==> src/rtl/mem_pkg.sv <==
// Shared definitions for the data memory controller:
// FSM states, funct3 access codes, access sizes and byte-enable patterns.
package mem_pkg;

    typedef enum logic [1:0] {
        IDLE = 2'd0,
        WAIT = 2'd1,
        DONE = 2'd2
    } state_t;

    localparam logic [2:0] F3_LB  = 3'b000;
    localparam logic [2:0] F3_LH  = 3'b001;
    localparam logic [2:0] F3_LW  = 3'b010;
    localparam logic [2:0] F3_LBU = 3'b100;
    localparam logic [2:0] F3_LHU = 3'b101;

    localparam logic [1:0] SZ_BYTE = 2'd0;
    localparam logic [1:0] SZ_HALF = 2'd1;
    localparam logic [1:0] SZ_WORD = 2'd2;

    localparam logic [3:0] BE_NONE    = 4'b0000;
    localparam logic [3:0] BE_BYTE0   = 4'b0001;
    localparam logic [3:0] BE_HALF_LO = 4'b0011;
    localparam logic [3:0] BE_HALF_HI = 4'b1100;
    localparam logic [3:0] BE_WORD    = 4'b1111;

    // Unlisted funct3 codes fall back to a full-word access.
    function automatic logic [1:0] decode_size(input logic [2:0] f3);
        logic [1:0] sz;
        case (f3)
            F3_LB, F3_LBU: sz = SZ_BYTE;
            F3_LH, F3_LHU: sz = SZ_HALF;
            default:       sz = SZ_WORD;
        endcase
        return sz;
    endfunction

    function automatic logic is_unsigned(input logic [2:0] f3);
        return (f3 == F3_LBU) || (f3 == F3_LHU);
    endfunction

endpackage

==> src/rtl/byte_lane_unit.sv <==
// Combinational lane steering: byte enables and replicated store data,
// alignment check, and selection plus sign/zero extension of load data.
module byte_lane_unit
    import mem_pkg::*;
(
    input  logic [2:0]  funct3,
    input  logic [1:0]  byte_off,
    input  logic [31:0] wdata,
    input  logic [31:0] ram_rdata,
    output logic [3:0]  be,
    output logic [31:0] lane_wdata,
    output logic [31:0] load_data,
    output logic        aligned
);

    logic [1:0]  size;
    logic        uns;
    logic [7:0]  lane_byte;
    logic [15:0] lane_half;

    // Decode the access size and steer data between core and RAM lanes.
    always_comb begin
        size       = decode_size(funct3);
        uns        = is_unsigned(funct3);
        be         = BE_NONE;
        lane_wdata = wdata;
        load_data  = ram_rdata;
        aligned    = 1'b1;
        lane_half  = byte_off[1] ? ram_rdata[31:16] : ram_rdata[15:0];
        case (byte_off)
            2'd0:    lane_byte = ram_rdata[7:0];
            2'd1:    lane_byte = ram_rdata[15:8];
            2'd2:    lane_byte = ram_rdata[23:16];
            default: lane_byte = ram_rdata[31:24];
        endcase
        case (size)
            SZ_BYTE: begin
                be         = BE_BYTE0 << byte_off;
                lane_wdata = {4{wdata[7:0]}};
                load_data  = uns ? {24'h0, lane_byte}
                                 : {{24{lane_byte[7]}}, lane_byte};
            end
            SZ_HALF: begin
                be         = byte_off[1] ? BE_HALF_HI : BE_HALF_LO;
                aligned    = ~byte_off[0];
                lane_wdata = {2{wdata[15:0]}};
                load_data  = uns ? {16'h0, lane_half}
                                 : {{16{lane_half[15]}}, lane_half};
            end
            default: begin
                be         = BE_WORD;
                aligned    = (byte_off == 2'd0);
                lane_wdata = wdata;
                load_data  = ram_rdata;
            end
        endcase
    end

endmodule

==> src/rtl/data_mem_ctrl.sv <==
// Data memory controller between a pipeline core and a wait-stated RAM.
// Optional feature: define DMEM_ERR_CNT_EN to count misaligned accesses
// in err_count (saturating); otherwise err_count is tied to zero.
module data_mem_ctrl
    import mem_pkg::*;
#(
    parameter int ADDR_W      = 10,
    parameter int WAIT_CYCLES = 1
)
(
    input  logic              clk,
    input  logic              reset,
    input  logic              mem_read,
    input  logic              mem_write,
    input  logic [31:0]       addr,
    input  logic [31:0]       wdata,
    input  logic [2:0]        funct3,
    output logic [31:0]       rdata,
    output logic              stall,
    output logic              misaligned,
    output logic [ADDR_W-1:0] ram_addr,
    output logic [31:0]       ram_wdata,
    output logic [3:0]        ram_be,
    output logic              ram_we,
    output logic              ram_re,
    input  logic [31:0]       ram_rdata,
    output logic [15:0]       err_count
);

    state_t      state;
    state_t      state_next;
    logic [3:0]  wait_cnt;
    logic        load_q;
    logic        req;
    logic        is_store;
    logic        is_load;
    logic        cur_load;
    logic        accept;
    logic        active;
    logic        capture;
    logic        aligned;
    logic [3:0]  be_w;
    logic [31:0] lane_wdata_w;
    logic [31:0] load_data_w;
    logic        unused_addr;

    // A simultaneous read and write is handled as a store.
    assign req      = mem_read | mem_write;
    assign is_store = mem_write;
    assign is_load  = mem_read & ~mem_write;
    assign cur_load = (state == IDLE) ? is_load : load_q;

    byte_lane_unit u_lanes (
        .funct3     (funct3),
        .byte_off   (addr[1:0]),
        .wdata      (wdata),
        .ram_rdata  (ram_rdata),
        .be         (be_w),
        .lane_wdata (lane_wdata_w),
        .load_data  (load_data_w),
        .aligned    (aligned)
    );

    // Next-state and handshake decode; reset suppresses every strobe.
    always_comb begin
        state_next = state;
        accept     = 1'b0;
        active     = 1'b0;
        stall      = 1'b0;
        misaligned = 1'b0;
        case (state)
            IDLE: begin
                if (req && !reset) begin
                    if (aligned) begin
                        accept     = 1'b1;
                        active     = 1'b1;
                        stall      = 1'b1;
                        state_next = (WAIT_CYCLES > 0) ? WAIT : DONE;
                    end else begin
                        misaligned = 1'b1;
                    end
                end
            end
            WAIT: begin
                active = !reset;
                stall  = !reset;
                if (wait_cnt <= 4'd1) begin
                    state_next = DONE;
                end
            end
            DONE: begin
                state_next = IDLE;
            end
            default: begin
                state_next = IDLE;
            end
        endcase
    end

    // State register.
    always_ff @(posedge clk) begin
        if (reset) begin
            state <= IDLE;
        end else begin
            state <= state_next;
        end
    end

    // Wait-state down-counter and the load/store flag of the access in flight.
    always_ff @(posedge clk) begin
        if (reset) begin
            wait_cnt <= 4'd0;
            load_q   <= 1'b0;
        end else if (accept) begin
            wait_cnt <= 4'(WAIT_CYCLES);
            load_q   <= is_load;
        end else if (state == WAIT && wait_cnt != 4'd0) begin
            wait_cnt <= wait_cnt - 4'd1;
        end
    end

    assign capture = (state_next == DONE) && (state != DONE) && cur_load;

    // Load result is captured as the FSM enters DONE and held until the next load.
    always_ff @(posedge clk) begin
        if (reset) begin
            rdata <= 32'h0;
        end else if (capture) begin
            rdata <= load_data_w;
        end
    end

    assign ram_addr    = addr[ADDR_W+1:2];
    assign unused_addr = ^addr[31:ADDR_W+2];
    assign ram_wdata   = lane_wdata_w;
    assign ram_be      = active ? be_w : BE_NONE;
    assign ram_we      = accept & is_store;
    assign ram_re      = active & cur_load;

`ifdef DMEM_ERR_CNT_EN
    logic [15:0] err_q;

    // Saturating count of misaligned request cycles.
    always_ff @(posedge clk) begin
        if (reset) begin
            err_q <= 16'h0;
        end else if (misaligned && err_q != 16'hFFFF) begin
            err_q <= err_q + 16'd1;
        end
    end

    assign err_count = err_q;
`else
    assign err_count = 16'h0;
`endif

endmodule

==> config.mk <==
export PLATFORM = ihp-sg13g2
export DESIGN_NAME = data_mem_ctrl
export DESIGN_NICKNAME = d
export VERILOG_FILES = /design/src/rtl/mem_pkg.sv /design/src/rtl/byte_lane_unit.sv /design/src/rtl/data_mem_ctrl.sv
export SDC_FILE = /design/constraint.sdc
export NUM_CORES = 1
export LEC_CHECK = 0
export BUFFER_PORTS_ARGS = -buffer_cell sg13g2_buf_2
export CELL_PAD_IN_SITES_DETAIL_PLACEMENT = 1
export CELL_PAD_IN_SITES_GLOBAL_PLACEMENT = 1
export CORE_UTILIZATION = 35
export DETAILED_ROUTE_END_ITERATION = 8
export PLACE_DENSITY = 0.95
export SKIP_CTS_REPAIR_TIMING = 1
export SLEW_MARGIN = 5
export SYNTH_ARGS = -nofsm -noshare
export SYNTH_HDL_FRONTEND = slang
export SYNTH_SLANG_ARGS = --single-unit
==> constraint.sdc <==
create_clock -name clk -period 2.6 [get_ports clk]
set_input_delay 0.39 -clock clk [delete_from_list [all_inputs] [get_ports clk]]
set_output_delay 0.39 -clock clk [all_outputs]
set_load 0.02 [all_outputs]
* Yosys cells after proc, flatten, opt, wreduce, memory -nomap -nowiden *
Index checks and enable logic that the tools add are counted.

word-level totals
  bits in registers = 39
  word-level logic and storage cells = 63
  output and inout bits = 98
  latch bits = 0
  memory bits (writable) = 0
  input bits = 103
  memories kept = 0
  ROM bits = 0

operators by class
  $mul = 0
  muxes and demuxes = 25
  add/subtract/negate cells = 1
  shifts and indexed selects = 1
  $lt $le $gt $ge = 1
  equality and inequality tests = 9
  reduce and logical (&&, ||, !) cells = 15
  bitwise operators = 6
  div/mod/pow operators = 0

operators with widths
  kind                 number
  $pmux 32 s2          2
  $mux 32              2
  $pmux 8 s3           1
  $mux 16              1
  $mux 1               9
  $mux 4               2
  $pmux 2 s2           2
  $pmux 4 s2           1
  $eq 2x1->1 const B   3
  $eq 3x3->1 const B   2
  $logic_not 2->1      3
  $mux 2               3
  $reduce_or 2->1      3
  $eq 2x2->1 const B   2
  $le 4x1->1 const B   1
  $logic_and 1x1->1    4
  $pmux 1 s2           2
  $reduce_bool 4->1    1
  $shl 1x2->4 const A  1
  $sub 4x1->4 const B  1
  $and 1x1->1          3
  $eq 3x1->1 const B   1
  $logic_not 3->1      1
  $ne 2x2->1 const B   1
  other kinds (5)      6

* Longest topological paths before layout *
  depth after elaboration = 11
  gate-level depth with buffers = 7
  mapped depth without buffers = 4

* Cells and area by module *
A second synthesis with hierarchy kept.

second synthesis, totals
  cell total of the unflattened synthesis = 415
  area total of the unflattened synthesis = 6068.5 µm²

modules (own cells, without submodules)
  module          area each (µm²)  cells an instance  sequential area each (µm²)  times used
  data_mem_ctrl   3995.3           219                1910.6                      1
  byte_lane_unit  2073.2           196                0.0                         1

* Least setup slack after synthesis *
OpenSTA, ideal clock, no wires.

  path kind = input -> output
  start point = input port funct3[0]
  end point = output port ram_be[1]
  path slack = 1024 ps
  arrival time = 1186 ps
  stages = 6
  data required time = 2210 ps
  cells stage by stage = buf_8 -> o21ai_1 -> nand4_1 -> and2_1 -> buf_4 -> a21oi_1

between the ends
  word-level cells in the longest chain between the ends = 9

RTL lines
  item                                           line                  RTL
  start, declared                                data_mem_ctrl.sv:17   input logic [2:0] funct3,
  $eq 3x1->1, or another cell as far along       mem_pkg.sv:30         case (f3)
  $reduce_or 2->1                                mem_pkg.sv:30
  $pmux 2 s2 *                                   mem_pkg.sv:30
  $eq 2x1->1 or $logic_not 2->1 (tied branches)  byte_lane_unit.sv:36  case (size)
  $pmux 1 s2                                     byte_lane_unit.sv:36
  $mux 1                                         data_mem_ctrl.sv:74   if (aligned) begin
  $mux 1                                         data_mem_ctrl.sv:73   if (req && !reset) begin
  $pmux 1 s2                                     data_mem_ctrl.sv:71   case (state)
  $mux 4 *                                       data_mem_ctrl.sv:136  assign ram_be = active ? be_w : BE_NONE;
  end, declared                                  data_mem_ctrl.sv:23   output logic [3:0] ram_be,

Mark *: on every way between the ends. The rest lies on a longest branch, timed or not.

* Final worst setup path *
Ends and elaborated chain as after synthesis.

==> impl_results.md <==
* Status: finished, final reports clean
* # IOs at around 200
* #FFs+latches synth at 39
* Total CTS buffers at 9
* Area contributors post-synth: dfrbpq_1, mux2_1, a221oi_1
* DRT Pass-1 Iters at 4
* Area grow syn2layout at 30.08%
* Multi-input gate area at 2515 µm²
* CTS tree: built
* Final HPWL DP at between 10 and 15 mm
* Final GP Congestion at between 0.5 and 0.6
* Post-route ant nets at 0
* Die width at about 160 µm
* H-tree depth at 3
* Worst Setup End Kind: primary output
* RSZ-0062 raised after global routing: false
* Critical path arrival at 1.50 ns
* Metal4 wire length at 497 µm
* Max-fanout violation count at 0
* WS Path Type: in -> out
* Total Routed Length at between 15 and 20 mm
* Initial antenna violation count at 0
* Fin nets at 651
* Post-route setup slack at approximately 0.7 ns
* Largest family of logic cells by synthesized area: compound AO/OA/AOI/OAI gates
* Metal2 WL at 8.605 mm
* Post-synthesis simple-gate area fraction at 15.15%
* Port Buffers at approximately 140
* Maximum number of pins on one net before global-route repair at 9
* Netlist cell types at 31
* Setup TNS at 0 ns
* Most used DFF post-synth: dfrbpq_1
* Fmax at 529.3 MHz
* Metal3 WL at 6.518 mm
* Clk root buf: buf_4
* Commonest cells post-synth: buf_1, a21oi_1, dfrbpq_1
* Seq/Total Area, Yosys at 36.92%
* First-pass GRT wire length at 22.82 mm
* Yosys warning count at 1
* Crit path required time at around 2.2 ns
* Worst slew pin tran at 0.3834 ns
* GRT Total Usage at 8.377%
* Endpoints failing setup at 0
* Remaining Overflow, GRT at 0
* Core box area at 14170 µm²
* Post-synthesis xor/xnor area fraction at 0%
* Initial drt markers at approximately 210
* Clock Sinks at 39
* Placed cell areas at around 6600 µm²
* Die height at 156.6 µm
* Fillers at 1072
* Max Buffers Root-to-Sink at 2
* VDD IR max at around 2.3 mV
* Initial core utilization at 36.51%
* Syn avg cell area at approximately 14 µm²
* Vias in the first global route at ~3200
* Post-synthesis cell count at 368
* Post-synth top area cell: dfrbpq_1
* Nature of the critical path startpoint: primary input
* Compound-Gate Fraction of Synth Area at about a quarter
* Count leader, synth: buf_1
* Crit-path max FO at 7
* Routed length per instance at 28.56 µm
* MaxCap Viol Count at 0
* Tcrit/Tclk final at a little over 70%
* Post-synth top area share at a little under two fifths
* Pre-CTS setup slack at 0.7122 ns
* Via-per-instance ratio at 5.660
* Worst-Skew Late Latency at 0.23 ns
* Pwr Density at 201.7 nW/µm²
* Post-route cell area at 6731 µm²
* Worst hold path type: reg -> reg
* Fin. Hold Viols at 0
* Slew Limit Headroom at 84.71%
* Tap cell count at 0
* Fraction of layout cells with a size suffix above 1 at 28.70%
* Die area at 24520 µm²
* Leakage at 437.7 nW
* Cell area after synthesis at approximately 5200 µm²
* Worst-case clock skew at 0.005832 ns
* Row count at 31
* Post-route DRC at 0
* DR vias at roughly 3100
* Seq. cell area at 1911 µm²
* Clk pin slew, worst setup/hold paths at 0.04 ns
* Shortest period the worst path allows at 1.889 ns
* Multiplexer area fraction after synthesis at 9.818%
* Max-slew violations at 0
* Antenna Cells at 0
-- logic make-up after synthesis --
kind of cell | count (synthesis)
AO/OA/AOI/OAI | 111
buffers and inverters | 101
AND/OR/NAND/NOR | 87
flip-flops | 39
multiplexers | 28
other | 2
-- state kept, by name (all words and copies together) (netlist names) --
name	count
rdata	32
wait_cnt	4
state	2
load_q	1
-- worst paths after layout --
| check | startpoint | endpoint | slack (ns) | depth (start not counted) |
|---|---|---|---|---|
| worst max-delay path | funct3[0] | ram_be[1] | 0.71 | 6 |
| worst min-delay path | rdata[16] | rdata[16] | 0.31 | 2 |
| worst max register to register | wait_cnt[1] | rdata[6] | 1.07 | 6 |
| worst min register to register | rdata[16] | rdata[16] | 0.31 | 2 |
-- layout make-up --
class	instances	share of cell area (%)
Clock buffer	9	1.941
Clock inverter	1	0.08086
Inverter	37	3.019
Multi-Input combinational cell	226	37.36
Sequential cell	39	28.38
Tie cell	55	5.930
Timing Repair Buffer	180	23.29
-- metrics by stage --
step	power, mW	cells	utilization, %	hold slack (ns)
3_5_place_dp	1.096	537	46.53	0.2975
5_1_grt	1.422	547	47.49	0.2856
6_report	1.358	547	47.49	0.3090
4_1_cts	1.371	547	47.49	0.2971
2_1_floorplan	0.9996	421	-	0.3002
3_3_place_gp	1.087	537	46.53	0.2914
-- metal layers --
metal,GRT usage (%),vias up,part of all wire (%)
Metal5,0,-,0
Metal4,0.1674,0,3.2
Metal3,11.85,75,42
Metal2,22.73,1433,55
Metal1,-,1588,-
-- worst max-delay path, cell delays in order --
cell and delay (ns):
buf_2 0.09, o21ai_1 0.19, nand4_1 0.35, and2_1 0.22
a21oi_1 0.12, buf_2 0.13
-- power breakdown --
part	internal [mW]	switching, mW
Sequential	0.822	0.00421
Combinational	0.108	0.153
Clock	0.128	0.142
-- cells in the final DEF, fill, tap and decap left out, types with 4 or more instances in the layout --
cell type and n:
tiehi 39, a21oi_1 39, o21ai_1 24, nor3_1 7, nor2_1 4, buf_4 9
nand2_1 19, nor2b_1 8, inv_1 37, a221oi_1 31, nand2b_1 18, buf_2 144
a22oi_1 9, a21o_1 7, buf_1 36, dfrbpq_1 39, and2_1 11, mux2_1 28
tielo 16, nand3_1 7
Note: power is estimated with default switching activity, not from simulation.
